File: config.mk
export PLATFORM = asap7
export DESIGN_NAME = commutator_sched
export DESIGN_NICKNAME = d
export VERILOG_FILES = /design/src/rtl/comm_sched_pkg.sv /design/src/rtl/commutator_sched_rr_pick.sv /design/src/rtl/commutator_sched.sv
export SDC_FILE = /design/constraint.sdc
export NUM_CORES = 1
export LEC_CHECK = 0
export BUFFER_PORTS_ARGS = -buffer_cell BUFx2_ASAP7_75t_R
export CAP_MARGIN = 15
export CORE_MARGIN = 2
export CORE_UTILIZATION = 54
export CORNER = BC
export DETAILED_ROUTE_END_ITERATION = 16
export PLACE_DENSITY_LB_ADDON = 0.1
export SLEW_MARGIN = 20
export SYNTH_ARGS = -nofsm -noshare
export SYNTH_HDL_FRONTEND = slang
export SYNTH_SLANG_ARGS = --single-unit
File: constraint.sdc
# times in ps, capacitances in fF
create_clock -name clk -period 315 [get_ports clk]
set_input_delay 15.75 -clock clk [delete_from_list [all_inputs] [get_ports clk]]
set_output_delay 15.75 -clock clk [all_outputs]
set_load 0.5 [all_outputs]
File: src/rtl/comm_sched_pkg.sv
// comm_sched_pkg: shared constants, FSM states and select-code helper for commutator_sched
package comm_sched_pkg;
    localparam int N_IN  = 8;
    localparam int N_CH  = 3;
    localparam int SEL_W = 3;

    typedef enum logic [2:0] {IDLE, SNAP, SETUP, STROBE, HOLD, DWELL} state_t;

    // The commutator mux decodes its select bus bit-reversed
    function automatic logic [SEL_W-1:0] bitrev3(input logic [SEL_W-1:0] idx);
        return {idx[0], idx[1], idx[2]};
    endfunction
endpackage

File: src/rtl/commutator_sched_rr_pick.sv
// rr_pick: index of the first set mask bit at or above start, wrapping past the top source
module rr_pick
    import comm_sched_pkg::*;
(
    input  logic [N_IN-1:0]  mask,
    input  logic [SEL_W-1:0] start,
    output logic             found,
    output logic [SEL_W-1:0] idx
);
    // Scan farthest-first so the hit nearest to start is the one that sticks
    always_comb begin
        found = 1'b0;
        idx   = '0;
        for (int i = N_IN - 1; i >= 0; i--) begin
            if (mask[start + SEL_W'(i)]) begin
                found = 1'b1;
                idx   = start + SEL_W'(i);
            end
        end
    end
endmodule

File: src/rtl/commutator_sched.sv
// commutator_sched: round-robin 8-to-3 commutator scheduler with latch programming and dwell hold
// Define COMM_SCHED_SKIP_UNCHANGED_EN to skip rewriting channels whose source is unchanged
module commutator_sched
    import comm_sched_pkg::*;
#(
    parameter int DWELL_W = 8
) (
    input  logic                  clk,
    input  logic                  rst_n,
    input  logic                  en,
    input  logic [N_IN-1:0]       req,
    input  logic [DWELL_W-1:0]    dwell,
    output logic [SEL_W-1:0]      sel_data,
    output logic [N_CH-1:0]       sel_wr,
    output logic [N_CH-1:0]       grant_valid,
    output logic [N_CH*SEL_W-1:0] grant_src,
    output logic                  busy,
    output logic                  frame_done
);
    state_t             state, state_nxt;
    logic [1:0]         ch;
    logic [N_IN-1:0]    req_snap, taken;
    logic [SEL_W-1:0]   rr_ptr, pick;
    logic [DWELL_W-1:0] cnt, dwell_last;
    logic               found, skip, last_ch, last_dwell;

    rr_pick u_pick (
        .mask (req_snap & ~taken),
        .start(rr_ptr),
        .found(found),
        .idx  (pick)
    );

    assign last_ch    = ch == 2'(N_CH - 1);
    assign dwell_last = (dwell == '0) ? '0 : dwell - DWELL_W'(1);
    assign last_dwell = cnt == dwell_last;

`ifdef COMM_SCHED_SKIP_UNCHANGED_EN
    assign skip = found && grant_valid[ch] && grant_src[ch*SEL_W +: SEL_W] == pick;
`else
    assign skip = 1'b0;
`endif

    always_ff @(posedge clk or negedge rst_n) begin
        if (!rst_n) state <= IDLE;
        else        state <= state_nxt;
    end

    always_comb begin
        state_nxt = state;
        case (state)
            IDLE:    state_nxt = en ? SNAP : IDLE;
            SNAP:    state_nxt = SETUP;
            SETUP:   state_nxt = (found && !skip) ? STROBE : (last_ch ? DWELL : SETUP);
            STROBE:  state_nxt = HOLD;
            HOLD:    state_nxt = last_ch ? DWELL : SETUP;
            DWELL:   state_nxt = last_dwell ? (en ? SNAP : IDLE) : DWELL;
            default: state_nxt = IDLE;
        endcase
    end

    // Select code stays on the bus across SETUP/STROBE/HOLD since pick only moves after HOLD
    always_comb begin
        busy       = state != IDLE;
        sel_wr     = (state == STROBE) ? N_CH'(1) << ch : '0;
        sel_data   = (found && (state == SETUP || state == STROBE || state == HOLD)) ? bitrev3(pick) : '0;
        frame_done = state == DWELL && last_dwell;
    end

    always_ff @(posedge clk or negedge rst_n) begin
        if (!rst_n) begin
            ch          <= '0;
            req_snap    <= '0;
            taken       <= '0;
            rr_ptr      <= '0;
            cnt         <= '0;
            grant_valid <= '0;
            grant_src   <= '0;
        end else begin
            cnt <= (state == DWELL && !last_dwell) ? cnt + DWELL_W'(1) : '0;
            if (state == SNAP) begin
                req_snap <= req;
                taken    <= '0;
                ch       <= '0;
            end
            if ((state == SETUP && skip) || state == HOLD) begin
                taken[pick] <= 1'b1;
                rr_ptr      <= pick + SEL_W'(1);
            end
            if (state == HOLD) begin
                grant_valid[ch]              <= 1'b1;
                grant_src[ch*SEL_W +: SEL_W] <= pick;
            end
            if (state == SETUP && !found) grant_valid[ch] <= 1'b0;
            if (((state == SETUP && (!found || skip)) || state == HOLD) && !last_ch) ch <= ch + 2'd1;
        end
    end
endmodule

== Yosys cells after proc, flatten, opt, wreduce, memory -nomap -nowiden ==
Cells that the tools add are included.

* Word-level logic and storage cells: 118
* Bits in registers: 44
* Bits of input ports: 19
* Output and inout port bits: 20

* Shifts and indexed selects: 3
* $add $sub $neg: 12
* Reductions and logical operators: 17
* Multiplexer cells: 52
* Bitwise operators: 6
* $lt $le $gt $ge: 12
* $mul: 1
* Equal/unequal tests: 7

{| class="wikitable"
|+ Operators by type and width
! kind !! number
|-
| 3-bit two-way mux || 15
|-
| 3-bit by 4-bit less-than comparator with 1-bit output, second input constant || 9
|-
| 4-bit negation with 34-bit output || 1
|-
| 3-bit by 34-bit variable shift with 9-bit output, first input constant || 1
|-
| 3-bit by 34-bit variable part select with 9-bit output || 1
|-
| 8-bit two-way mux || 4
|-
| 1-bit binary-select mux with 3-bit select || 8
|-
| 1-bit two-way mux || 19
|-
| 3-bit case mux with 6 select lines || 1
|-
| 3-bit adder, second input constant || 4
|-
| 9-bit bitwise mux || 1
|-
| 8-bit by 1-bit adder with 8-bit output, second input constant || 1
|-
| 8-bit bitwise AND || 1
|-
| 8-bit equality test || 1
|-
| 8-bit zero test || 1
|-
| 8-bit inverter || 1
|-
| 8-bit bitwise OR || 1
|-
| 8-bit by 1-bit subtractor with 8-bit output, second input constant || 1
|-
| 1-bit logical AND || 7
|-
| 3-bit by 1-bit adder with 3-bit output, second input constant || 2
|-
| 3-bit by 2-bit adder with 3-bit output, second input constant || 2
|-
| 3-bit by 2-bit equality test with 1-bit output, second input constant || 2
|-
| 3-bit equality test, second input constant || 2
|-
| 2-bit by 2-bit multiplier with 4-bit output, second input constant || 1
|-
| 18 further kinds || 23
|}

== Depth between registers and ports, before layout ==
Gate-level depths: netlist of the first run.

* Word-level depth: 18
* Depth in mapped cells: 13
* Depth with buffers taken out: 10

== Modules after synthesis ==
A second synthesis of the first run with hierarchy kept.

* Cell total of the unflattened synthesis: 443
* Area total of the unflattened synthesis: 53.888 um2

{| class="wikitable"
|+ By module, submodules not included
! module !! area an instance (um2) !! sequential area each (um2) !! cells each !! times used
|-
| commutator_sched || 40.649 || 16.680 || 311 || 1
|-
| rr_pick || 13.239 || 0.000 || 132 || 1
|}

== Least setup slack after synthesis of the first run ==
Ideal clock, no wire load.

* Path kind: register to register
* From: register rr_ptr[1]
* To: register taken[7]
* Slack: 9.3 ps
* Data arrival time: 291.0 ps
* Period minus slack after synthesis: 305.7 ps
* Stages on the path, launching flop included: 14
* Buffers on the path: 3
* Data required time: 300.2 ps
* Setup time: 14.8 ps
* Cells stage by stage: DFFASRHQNx1 > BUFx2 > INVx1 > BUFx2 > OR4x1 > AND4x1 > OR2x2 > AND2x2 > AND3x1 > OA211x2 > AOI211x1 > BUFx2 > AND4x1 > AO21x1

* Cells in the longest elaborated chain, start to end: 17
* Elaborated cells on any way between the ends: 38
* Classes of those cells: add/sub (7); order compare (2); mux (27); bitwise (1); reduce/logical (1)

{| class="wikitable"
|+ Ends and longest elaborated chain
! element !! RTL line !! text
|-
| start: declaration || commutator_sched.sv:23 || <nowiki>logic [SEL_W-1:0] rr_ptr, pick;</nowiki>
|-
| start signal: assignment || commutator_sched.sv:88 || <nowiki>rr_ptr <= pick + SEL_W'(1);</nowiki>
|-
| 3-bit adder || commutator_sched_rr_pick.sv:15, commutator_sched_rr_pick.sv:17 ||
|-
| 1-bit binary-select mux with 3-bit select || commutator_sched_rr_pick.sv:15 || <nowiki>if (mask[start + SEL_W'(i)]) begin</nowiki>
|-
| 1-bit two-way mux (implied by the code) || commutator_sched_rr_pick.sv:15 ||
|-
| 3-bit two-way mux (7 in series) || commutator_sched_rr_pick.sv:15 ||
|-
| 3-bit two-way mux * || commutator_sched_rr_pick.sv:15 ||
|-
| 3-bit by 4-bit less-than comparator with 1-bit output (implied by the code) or 3-bit by 1-bit greater-or-equal comparator with 1-bit output (tied branches) || commutator_sched.sv:87 || <nowiki>taken[pick] <= 1'b1;</nowiki>
|-
| 1-bit logical AND (implied by the code) || commutator_sched.sv:87 ||
|-
| 1-bit two-way mux (implied by the code) || commutator_sched.sv:87 ||
|-
| 1-bit demux with 3-bit select * || commutator_sched.sv:87 ||
|-
| 8-bit bitwise OR (no source line) * || n/a ||
|-
| 8-bit two-way mux * || commutator_sched.sv:86 || <nowiki>if ((state == SETUP && skip) || state == HOLD) begin</nowiki>
|-
| end signal: assignment || commutator_sched.sv:74 || <nowiki>taken <= '0;</nowiki>
|-
| end signal: assignment || commutator_sched.sv:83 || <nowiki>taken <= '0;</nowiki>
|-
| end signal: indexed assignment || commutator_sched.sv:87 ||
|-
| end: declaration || commutator_sched.sv:22 || <nowiki>logic [N_IN-1:0] req_snap, taken;</nowiki>
|}

Mark *: on every way between the ends. The rest lies on a longest branch, timed or not. The select of a mux whose other input is x is not followed.
A chain may end at the register's enable or synchronous reset.

== Worst setup path in the final report of the first run ==
* From: register rr_ptr[1]
* To: output sel_data[1]

* Cells in the longest elaborated chain, start to end: 13
* Elaborated cells on any way between the ends: 41
* Classes of those cells: add/sub (7); mux (33); reduce/logical (1)

{| class="wikitable"
|+ Ends and longest elaborated chain
! element !! RTL line !! text
|-
| 3-bit adder || commutator_sched_rr_pick.sv:15, commutator_sched_rr_pick.sv:17 ||
|-
| 1-bit binary-select mux with 3-bit select || commutator_sched_rr_pick.sv:15 ||
|-
| 1-bit two-way mux (implied by the code) || commutator_sched_rr_pick.sv:15 ||
|-
| 1-bit two-way mux (8 in series) || commutator_sched_rr_pick.sv:15 ||
|-
| 1-bit logical AND || commutator_sched.sv:66 || <nowiki>sel_data = (found && (state == SETUP || state == STROBE || state == HOLD)) ? bitrev3(pick) : '0;</nowiki>
|-
| 3-bit two-way mux * || commutator_sched.sv:66 ||
|-
| end: declaration || commutator_sched.sv:13 || <nowiki>output logic [SEL_W-1:0] sel_data,</nowiki>
|}

Marks and branches as above.

==> summary.md, run 1 <==
| Metric | Value |
|---|---|
| Via count | `3924` |
| Post-Synthesis Cells | `381` |
| FP Rows | `34` |
| Setup CP Type | `reg2out` |
| Max Buffers Root-to-Sink | `2` |
| Main flop type after synthesis | `DFFASRHQNx1` |
| Synth top area share | `35.0%` |
| Sink Count | `44` |
| Detailed placement HPWL | `791 microns` |
| Final period demand of the worst path | `322 ps` |
| 1st-iter DRT viols | `~140` |
| Inserted Diodes | `0` |
| Leakage | `roughly 33 nW` |
| Slew HR | `between 50% and 60%` |
| Skew-Pair Late Insertion Delay | `42 ps` |
| Critical path fanouts, max | `6` |
| Final Hold Viols | `0` |
| CTS tree | `built` |
| Layout cell share with drive strength beyond 1 | `37.8%` |
| P per Cell Area | `35500 nW/um^2` |
| Max Slew Vio Count | `0` |
| Clock transition at path regs | `between 20 and 30 ps` |
| Max capacitance violation total | `0` |
| Fmax | `3100 MHz` |
| Io pins | `39` |
| Overall power | `0.00208 W` |
| CP startpoint kind | `register` |
| Compound-Gate Fraction of Synth Area | `22.3%` |
| GPL Wtd Cong | `0.570` |
| Total CTS buffers | `5` |
| Adder-Cell Fraction of Synth Area | `0%` |
| Final Util | `68.9%` |
| H-Tree Depth | `2` |
| Final Setup Violations | `4` |
| DR WL/cell | `1.82 microns` |
| Vias per inst | `roughly 6.9` |
| Largest vdd supply drop | `11500 uV` |
| Die height | `approximately 13 microns` |
| Seq/Total Area, Yosys | `a little over a third` |
| Largest family of logic cells by synthesized area | `simple AND/OR/NAND/NOR gates` |
| Crit end category | `output port` |
| Commonest cells post-synth | `55 x INVx1, 44 x DFFASRHQNx1, 32 x AO21x1` |
| Core Area | `85.3 sq um` |
| Drt first pass iters | `4` |
| TNS Setup | `-20.0 ps` |
| DRC Markers | `0` |
| Min Hold Slack | `4.69 ps` |
| Worst Path Required | `299 ps` |
| Failing checks | `negative setup slack` |
| Area of the mapped netlist | `47.6 sq um` |
| Global route overflow | `0` |
| Root Buffer | `BUFx2` |
| Distinct cells, synth | `38` |
| Status | `complete, but fails checks` |
| Port Buffer Count | `38` |
| First-pass GRT wire length | `1680 microns` |
| Xor/xnor cell area share of the yosys netlist | `5.05%` |
| Initial Util | `55.9%` |
| Clock skew | `~5.4 ps` |
| Total track usage | `6.94%` |
| Fin nets | `515` |
| Reg2reg path depth | `13` |
| Post-Route WL | `between 1000 and 1500 microns` |
| Most common cell in the netlist | `INVx1` |
| Ys async rst share | `between 90% and 100%` |
| Tcrit/Tclk final | `102%` |
| Worst endpoint data arrival time | `307 ps` |
| Number of synthesized register bits | `44` |
| Synth top area cells | `DFFASRHQNx1 35%, AO21x1 5.9%, AND2x2 5.5%` |
| Post-synthesis simple-gate area fraction | `29.8%` |
| Die span in x | `13.4 microns` |
| Layout area overhead | `23.3%` |
| Post-route setup slack | `-7.39 ps` |
| Fillers | `464` |
| Final ANT Viol Nets | `0` |
| Least-Margin Pin Slew | `approximately 150 ps` |
| Yosys warnings | `1` |
| Largest net degree at the start of global routing | `45` |
| RSZ-0062 raised after global routing | `yes` |
| Cell taking the most area after synthesis | `DFFASRHQNx1` |
| Hold Path Class | `in2async` |
| Syn avg cell area | `0.125 sq um` |
| Vias in the first global route | `3583` |
| Die area | `roughly 180 sq um` |
[cell families after synthesis]
group                     Yosys count
AOI/OAI and AO/OA                  95
xor gates and xnor gates           15
buffers and inverters              72
DFF                                44
other                               1
and+or+nand+nor                   154
[registers in the layout, indices dropped and copies added, names as in the netlist]
register / cells
grant_valid: 3
grant_src: 9
req_snap: 8
cnt: 8
rr_ptr: 3
ch: 2
state: 3
taken: 8
[critical path, stage by stage, from the launching register on]
cell	delay, ps
DFFASRHQNx1	46
BUFx6f	18
BUFx6f	13
BUFx3	14
OR4x1	29
AND4x1	20
OR2x2	20
AND2x4	14
AND3x1	12
OA211x2	25
AOI211x1	13
BUFx6f	15
AND2x4	13
BUFx6f	10
[cells in the final DEF (no fill, tap or decap), drive strengths merged]
| master | netlist | routed |
|---|---|---|
| AND2 | 30 | 30 |
| AND3 | 26 | 26 |
| AND4 | 11 | 11 |
| AO21 | 32 | 32 |
| AO22 | 1 | 1 |
| AO221 | 2 | 2 |
| AO222 | 2 | 2 |
| AO32 | 10 | 10 |
| AO33 | 2 | 2 |
| AOI21 | 6 | 6 |
| AOI211 | 4 | 4 |
| BUF | 16 | 87 |
| DFFASRHQN | 44 | 44 |
| INV | 56 | 58 |
| NAND2 | 26 | 26 |
| NAND3 | 1 | 1 |
| NOR2 | 8 | 8 |
| NOR3 | 1 | 1 |
| OA21 | 18 | 18 |
| OA211 | 5 | 5 |
| OA22 | 2 | 2 |
| OA31 | 1 | 1 |
| OAI21 | 6 | 6 |
| OAI22 | 4 | 4 |
| OR2 | 9 | 9 |
| OR3 | 27 | 27 |
| OR4 | 12 | 12 |
| OR5 | 3 | 3 |
| TIEHI | 1 | 44 |
| XNOR2 | 10 | 10 |
| XOR2 | 5 | 5 |
[through the flow]
step | setup slack [ps] | cells | cell area, sq um
CTS | -7.15 | 563 | 58.5
detailed placement | -0.807 | 526 | 54.2
finish | -7.39 | 565 | 58.8
global placement | 1.43 | 526 | 54.2
global route | -18.6 | 565 | 58.8
floorplan | 9.27 | 424 | 49.5
[routing by layer]
metal  global-route usage [%]  routed length (microns)  share of wire [%]  vias to the layer above
M7                          0                        0                  0                        -
M6                          0                        0                  0                        0
M5                       2.06                       38                3.7                        0
M4                       1.28                       86                8.4                       42
M3                       15.4                      556                 54                      242
M2                       14.6                      346                 34                     2127
M1                          -                        -                  -                     1513
[report_power, final]
| group | internal (W) | switching (W) |
|---|---|---|
| registers | 0.000288 | 0.0000656 |
| clock network | 0.0000675 | 0.0000698 |
| logic | 0.000825 | 0.000767 |
[cell type report]
cell class	count	area [sq um]	share of cell area, %
tie cells	44	1.92	3.28
well taps	68	1.98	3.37
clock inverters	1	0.102	0.174
multi-input cells	264	27.8	47.3
repair inverters	1	0.0437	0.0744
flip-flops and latches	44	16.7	28.4
clock buffers	7	0.831	1.41
inverters	56	2.51	4.27
repair buffers	80	6.87	11.7
[path summary, 6_finish.rpt]
check | slack [ps] | startpoint | end
max | -7 | rr_ptr[1]$_DFFE_PN0P_ | sel_data[1]
min | 5 | rst_n | grant_src[5]$_DFFE_PN0P_
max reg2reg | -0.05 | rr_ptr[0]$_DFFE_PN0P_ | taken[7]$_DFF_PN0_
min reg2reg | 50 | grant_src[5]$_DFFE_PN0P_ | grant_src[5]$_DFFE_PN0P_
max in group asynchronous | 275 | rst_n | cnt[2]$_DFF_PN0_
min in group clk | 9 | req[7] | req_snap[7]$_DFFE_PN0P_
[timing repair]
item	CTS	global route
endpoints found under the hold margin	22	1
hold buffers	9	1
cloned	1	0
setup buffers	19	1
gates resized for setup	22	3
setup endpoints to repair	11	13
pin swaps	19	3
Power figures use the tool's default switching activity.
==> run 2, diff against run 1 <==
--- a/config.mk
+++ b/config.mk
@@ -10,3 +10,3 @@
 export CORE_MARGIN = 2
-export CORE_UTILIZATION = 54
+export CORE_UTILIZATION = 38
 export CORNER = BC
@@ -14,2 +14,3 @@
 export PLACE_DENSITY_LB_ADDON = 0.1
+export SKIP_CTS_REPAIR_TIMING = 1
 export SLEW_MARGIN = 20
--- a/constraint.sdc
+++ b/constraint.sdc
@@ -4,2 +4,2 @@
 set_output_delay 15.75 -clock clk [all_outputs]
-set_load 0.5 [all_outputs]
+set_load 2 [all_outputs]
==> run 2 against run 1 <==
Compared with the run above: total power up 3.3%; critical path type unchanged; via count down 3.2%; the flow still finishes with violations (negative setup slack); critical endpoint unchanged; non-clock buffer count shrank 5.
==> summary.md, run 2 (synthesized netlist as in run 1, its figures left out) <==
| Metric | Value |
|---|---|
| Tcrit/Tclk final | `109% (was 102%)` |
| Final Setup Violations | `6 (was 4)` |
| Storage cell area | `16.7 sq um (unchanged)` |
| Slew HR | `52.3% (was 54.1%)` |
| Clock transition at path regs | `20 ps (was 29 ps)` |
| Worst Setup EP | `sel_data[1] (unchanged)` |
| Worst Path Required | `299 ps (about the same)` |
| Dpl cell area | `54.7 sq um (was 54.2 sq um)` |
| Worst endpoint data arrival time | `328 ps (was 307 ps)` |
| Hold Path Class | `in2reg (was in2async)` |
| Worst Setup SP | `rr_ptr[1]$_DFFE_PN0P_ (unchanged)` |
| 1st-iter DRT viols | `94 (was 143)` |
| Final ANT Viol Nets | `0 (unchanged)` |
| Post-Route WL | `1060 microns (was 1030 microns)` |
| CP startpoint kind | `register (unchanged)` |
| WHS Path Cells | `3` |
| Max capacitance violation total | `0 (unchanged)` |
| Critical path fanouts, max | `7 (was 6)` |
| Fmax | `2910 MHz (was 3100 MHz)` |
| DR WL/cell | `1.86 microns (was 1.82 microns)` |
| Max reg flops | `9 (unchanged)` |
| Global route overflow | `0 (unchanged)` |
| Initial Util | `39.7% (was 55.9%)` |
| Final Hold Viols | `0 (unchanged)` |
| Detailed placement HPWL | `847 microns (was 791 microns)` |
| Post-route setup slack | `-28.5 ps (was -7.39 ps)` |
| Fin cells | `571 (was 565)` |
| Least-Margin Pin Slew | `153 ps (was 147 ps)` |
| Crit-path cells | `INVx1 > BUFx3 > OR4x1 > AND2x2 > AND2x2 > OA21x2 > AND3x1 > OA211x2 > AOI211x1 > AND2x2 > BUFx6f (was BUFx6f > BUFx6f > BUFx3 > OR4x1 > AND4x1 > OR2x2 > AND2x4 > AND3x1 > OA211x2 > AOI211x1 > BUFx6f > AND2x4 > BUFx6f)` |
| Most flop-heavy register | `grant_src (unchanged)` |
| Die area | `231 sq um (was 179 sq um)` |
| Min Hold Slack | `2.92 ps (was 4.69 ps)` |
| CP max stage delay | `55 ps (was 46 ps)` |
| Most frequent cells in the layout | `54 x INVx1, 44 x DFFASRHQNx1, 44 x TIEHIx1, 44 x BUFx2, 32 x AO21x1 (was 54 x INVx1, 50 x BUFx2, 44 x DFFASRHQNx1, 44 x TIEHIx1, 31 x AO21x1)` |
| Io pins | `39 (unchanged)` |
| Vias in the first global route | `3400 (was 3583)` |
| Core Area | `120 sq um (was 85.3 sq um)` |
| Die height | `15.2 microns (was 13.4 microns)` |
| Worst r2r src | `rr_ptr[0]$_DFFE_PN0P_ (unchanged)` |
| Fin area | `58.1 sq um (was 58.8 sq um)` |
| H-Tree Depth | `2 (unchanged)` |
| Die span in x | `15.2 microns (was 13.4 microns)` |
| Failing checks | `negative setup slack (unchanged)` |
| Layout area overhead | `21.9% (was 23.3%)` |
| Total CTS buffers | `5 (unchanged)` |
| CP top delay family | `simple AND/OR/NAND/NOR gates (unchanged)` |
| Via count | `3799 (was 3924)` |
| Port Buffer Count | `38 (unchanged)` |
| Clock skew | `3.19 ps (was 5.43 ps)` |
| Crit end category | `output port (unchanged)` |
| DRC Markers | `0 (unchanged)` |
| Total track usage | `5.50% (was 6.94%)` |
| Reg2reg path depth | `11 (was 13)` |
| Setup CP Type | `reg2out (unchanged)` |
| Vias per inst | `6.65 (was 6.95)` |
| P per Cell Area | `37100 nW/um^2 (was 35500 nW/um^2)` |
| Sink Count | `44 (unchanged)` |
| Root Buffer | `BUFx4 (was BUFx2)` |
| CTS tree | `built (unchanged)` |
| Buf+Inv Stages, Crit Path | `3 (was 5)` |
| Largest vdd supply drop | `19500 uV (was 11500 uV)` |
| Max Slew Vio Count | `0 (unchanged)` |
| DP Worst Slack | `-0.478 ps (was -0.807 ps)` |
| Fillers | `675 (was 464)` |
| First-pass GRT wire length | `1660 microns (was 1680 microns)` |
| Max Buffers Root-to-Sink | `2 (unchanged)` |
| Most used cell, CP | `AND2x2 (was BUFx6f)` |
| Largest net degree at the start of global routing | `45 (unchanged)` |
| R2R Path End | `taken[7]$_DFF_PN0_ (unchanged)` |
| Drt first pass iters | `2 (was 4)` |
| Final period demand of the worst path | `344 ps (was 322 ps)` |
| Multi-input logic area | `27.5 sq um (was 27.8 sq um)` |
| Final Util | `48.3% (was 68.9%)` |
| Commonest non-fill, non-tap cell in the layout | `INVx1 (unchanged)` |
| Slowest-stage cell, CP | `DFFASRHQNx1 (unchanged)` |
| FP Rows | `40 (was 34)` |
| RSZ-0062 raised after global routing | `yes (unchanged)` |
| Stages on worst setup path | `11 (was 13)` |
| Layout cell share with drive strength beyond 1 | `36.3% (was 37.8%)` |
| R2r setup slk | `-10 ps (was -0.05 ps)` |
| Skew-Pair Late Insertion Delay | `43 ps (was 42 ps)` |
| Status | `complete, but fails checks (unchanged)` |
| GPL Wtd Cong | `0.551 (was 0.570)` |
| Fin nets | `509 (was 515)` |
| Leakage | `31.9 nW (was 33.4 nW)` |
| Inserted Diodes | `0 (unchanged)` |
| Placed Cells | `541 (was 526)` |
-- run 2: stage by stage --
stage | power, W | TNS, ps
final | 0.00215 | -95.9
after global routing | 0.00224 | -195
after CTS | 0.00193 | -126
after detailed placement | 0.00179 | -0.619
after global placement | 0.00179 | 0
after floorplan | 0.00151 | 0
-- run 2: routing by layer --
| metal | GRT usage, % | vias to the layer above | wire length (microns) |
|---|---|---|---|
| M4 | 1.43 | 44 | 64 |
| M3 | 11.8 | 161 | 542 |
| M7 | 0 | - | 0 |
| M2 | 11.7 | 2093 | 412 |
| M6 | 0 | 0 | 0 |
| M5 | 1.66 | 0 | 44 |
| M1 | - | 1501 | - |
-- run 2: worst min path at each step --
stage                       from                      end  slack (ps)
after floorplan            rst_n        ch[0]$_DFFE_PN0P_          -1
after global placement    req[7]  req_snap[7]$_DFFE_PN0P_          42
final                         en       state[0]$_DFF_PN0_           3
after CTS                 req[7]  req_snap[7]$_DFFE_PN0P_          -6
after detailed placement  req[7]  req_snap[7]$_DFFE_PN0P_          43
after global routing          en       state[0]$_DFF_PN0_           1
-- run 2: worst register-to-register path: stages (launching register included) --
cell and delay, ps:
DFFASRHQNx1 58, NOR2x1 27, AO33x2 41, OR4x1 28
OAI21x1 12, NAND2x1 9, OA22x2 19, OA211x2 26
AOI211x1 30, BUFx3 24, AND4x1 26, AO21x1 15
-- run 2: cell type report --
cell class | count | share of cell area (%)
Clock buffer | 7 | 1.48
Clock inverter | 1 | 0.126
Inverter | 56 | 4.32
Multi-Input combinational cell | 264 | 47.3
Sequential cell | 44 | 28.7
Tap cell | 80 | 4.02
Tie cell | 44 | 3.31
Timing Repair Buffer | 75 | 10.7
-- run 2: where the power goes --
group / internal (W) / switching, W
logic: 0.000866 / 0.000795
clock network: 0.0000682 / 0.0000682
registers: 0.000286 / 0.0000697
==> run 3, diff against run 2 <==
- clock period: 315 -> 280 ps (I/O delays scaled with it)
==> run 3 against run 2 <==
Compared with the run above: the flow finishes with violations (negative hold slack, negative setup slack); clock-buffer cell count rose by 1; global-route usage is 0.25 points higher; sequential share of layout area fell by 1.8 points; combinational power increased by 27%; first-iteration DRC count rose by 11%; final cell count up 6.8%; hold slack worse by 3.4 ps; via count is 5.4% higher; sequential power up 8.7%; critical endpoint is now sel_data[2].
==> summary.md, run 3 (synthesized netlist as in run 1, its figures left out) <==
| Metric | Value |
|---|---|
| Status | `complete, but fails checks (unchanged)` |
| Failing checks | `negative hold slack, negative setup slack (was negative setup slack)` |
| First-pass GRT wire length | `1770 microns (was 1660 microns)` |
| Max capacitance violation total | `0 (unchanged)` |
| Most flop-heavy register | `grant_src (unchanged)` |
| Drt first pass iters | `3 (was 2)` |
| Fin nets | `548 (was 509)` |
| Least-Margin Pin Slew | `157 ps (was 153 ps)` |
| CTS tree | `built (unchanged)` |
| Max Buffers Root-to-Sink | `2 (unchanged)` |
| Fin area | `62.0 sq um (was 58.1 sq um)` |
| Combinational Power Share | `80.0% (was 77.1%)` |
| Tcrit/Tclk final | `119%` |
| Worst Path Required | `266 ps (was 299 ps)` |
| Die area | `231 sq um (unchanged)` |
| Vias per inst | `6.56 (was 6.65)` |
| Placed Cells | `583 (was 541)` |
| Storage cell area | `16.7 sq um (unchanged)` |
| Layout area overhead | `30.2% (was 21.9%)` |
| Commonest non-fill, non-tap cell in the layout | `BUFx3 (was INVx1)` |
| CP startpoint kind | `register (unchanged)` |
| Post-Route WL | `1080 microns (was 1060 microns)` |
| Reg2reg path depth | `13 (was 11)` |
| Min Hold Slack | `-0.520 ps (was 2.92 ps)` |
| Fin cells | `610 (was 571)` |
| Global route overflow | `0 (unchanged)` |
| Post-route setup slack | `-53.3 ps (was -28.5 ps)` |
| Crit end category | `output port (unchanged)` |
| P per Cell Area | `42500 nW/um^2 (was 37100 nW/um^2)` |
| Hold Path Class | `in2async (was in2reg)` |
| Sw frac | `41.0% (was 43.3%)` |
| Pint | `0.00155 W (was 0.00122 W)` |
| Total CTS buffers | `5 (unchanged)` |
| Final Hold Viols | `1 (was 0)` |
| R2R Path End | `rr_ptr[1]$_DFFE_PN0P_ (was taken[7]$_DFF_PN0_)` |
| Core Area | `120 sq um (unchanged)` |
| Sink Count | `44 (unchanged)` |
| Clock skew | `3.05 ps (was 3.19 ps)` |
| Multi-input logic area | `27.8 sq um (was 27.5 sq um)` |
| Die height | `15.2 microns (unchanged)` |
| Detailed placement HPWL | `881 microns (was 847 microns)` |
| DRC Markers | `0 (unchanged)` |
| Max reg flops | `9 (unchanged)` |
| Net Sw Power | `0.00108 W (was 0.000933 W)` |
| Critical path fanouts, max | `7 (unchanged)` |
| GPL Wtd Cong | `0.554 (was 0.551)` |
| Fmax | `3000 MHz` |
| Initial Util | `39.7% (unchanged)` |
| Port Buffer Count | `38 (unchanged)` |
| Inserted Diodes | `0 (unchanged)` |
| Sequential Power Share | `14.7% (was 16.5%)` |
| Final Util | `51.6% (was 48.3%)` |
| 1st-iter DRT viols | `104 (was 94)` |
| Total track usage | `5.75% (was 5.50%)` |
| Setup CP Type | `reg2out (unchanged)` |
| Slew HR | `51.0% (was 52.3%)` |
| Largest net degree at the start of global routing | `45 (unchanged)` |
| Layout cell share with drive strength beyond 1 | `41.7% (was 36.3%)` |
| Worst endpoint data arrival time | `319 ps (was 328 ps)` |
| Largest vdd supply drop | `23200 uV (was 19500 uV)` |
| Final Setup Violations | `21 (was 6)` |
| Final ANT Viol Nets | `0 (unchanged)` |
| Dpl cell area | `59.0 sq um (was 54.7 sq um)` |
| FP Rows | `40 (unchanged)` |
| R2r setup slk | `-43 ps (was -10 ps)` |
| Via count | `4004 (was 3799)` |
| Fillers | `699 (was 675)` |
| Vias in the first global route | `3660 (was 3400)` |
| Clock transition at path regs | `18 ps (was 20 ps)` |
| Final period demand of the worst path | `333 ps` |
| Most frequent cells in the layout | `58 x BUFx3, 54 x INVx1, 46 x BUFx2, 44 x DFFASRHQNx1, 44 x TIEHIx1 (was 54 x INVx1, 44 x DFFASRHQNx1, 44 x TIEHIx1, 44 x BUFx2, 32 x AO21x1)` |
| Worst r2r src | `rr_ptr[1]$_DFFE_PN0P_ (was rr_ptr[0]$_DFFE_PN0P_)` |
| Io pins | `39 (unchanged)` |
| Die span in x | `15.2 microns (unchanged)` |
| DR WL/cell | `1.78 microns (was 1.86 microns)` |
| RSZ-0062 raised after global routing | `yes (unchanged)` |
| Clock power frac | `5.3% (was 6.3%)` |
| Leakage | `35.9 nW (was 31.9 nW)` |
| H-Tree Depth | `2 (unchanged)` |
| Root Buffer | `BUFx4 (unchanged)` |
| Max Slew Vio Count | `0 (unchanged)` |
| Skew-Pair Late Insertion Delay | `42 ps (was 43 ps)` |
run 3: cell types whose count changed in the layout (fill, tap and decap cells not counted), sizes merged:
cell	change
BUF	+40
INV	-1
run 3: routing by layer:
| layer | vias to the layer above | track usage, % | wire length, microns |
|---|---|---|---|
| M7 | - | 0 | 0 |
| M6 | 0 | 0 | 0 |
| M5 | 0 | 1.43 | 38 |
| M4 | 31 | 1.42 | 68 |
| M3 | 175 | 12.0 | 549 |
| M2 | 2219 | 12.9 | 426 |
| M1 | 1579 | - | - |
run 3: cell type report:
type | instances | share of cell area (%)
Clock buffer | 8 | 1.34
Inverter | 56 | 4.04
Tap cell | 80 | 3.76
Multi-Input combinational cell | 264 | 44.7
Tie cell | 44 | 3.10
Timing Repair Buffer | 114 | 16.1
Sequential cell | 44 | 26.9
run 3: critical path, cell delays in order, from the launching register on:
cell         delay [ps]
DFFASRHQNx1          47
BUFx6f               20
AND2x4               17
AO33x2               30
OR4x1                28
OA21x2               14
AND3x4               20
OA21x2               16
OA211x2              21
OR3x2                28
AND2x2               18
BUFx3                13
run 3: worst max-delay path by stage:
stage	startpoint	to	slack, ps	cells past startpoint
finish	rr_ptr[1]$_DFFE_PN0P_	sel_data[2]	-53	11
global route	rr_ptr[1]$_DFFE_PN0P_	sel_data[1]	-65	12
CTS	rr_ptr[1]$_DFFE_PN0P_	sel_data[1]	-70	12
detailed placement	rr_ptr[1]$_DFFE_PN0P_	rr_ptr[1]$_DFFE_PN0P_	-25	11
global placement	rr_ptr[1]$_DFFE_PN0P_	rr_ptr[1]$_DFFE_PN0P_	-22	11
floorplan	rr_ptr[1]$_DFFE_PN0P_	taken[7]$_DFF_PN0_	-7	13
run 3: through the flow:
stage | power (W) | worst slack (ps) | setup TNS, ps
after floorplan | 0.00174 | -6.69 | -17.5
after global placement | 0.00222 | -22.4 | -303
after detailed placement | 0.00223 | -25.1 | -346
after CTS | 0.00237 | -69.5 | -565
after global routing | 0.00274 | -65.2 | -823
final | 0.00263 | -53.3 | -651
run 3: power groups by stage:
stage / sequential, W / clock (W) / combinational, W
6_report: 0.000387 / 0.000140 / 0.00211
5_1_grt: 0.000393 / 0.000150 / 0.00220
4_1_cts: 0.000387 / 0.000143 / 0.00184
3_5_place_dp: 0.000393 / 0 / 0.00183
3_3_place_gp: 0.000392 / 0 / 0.00183
2_1_floorplan: 0.000380 / 0 / 0.00136
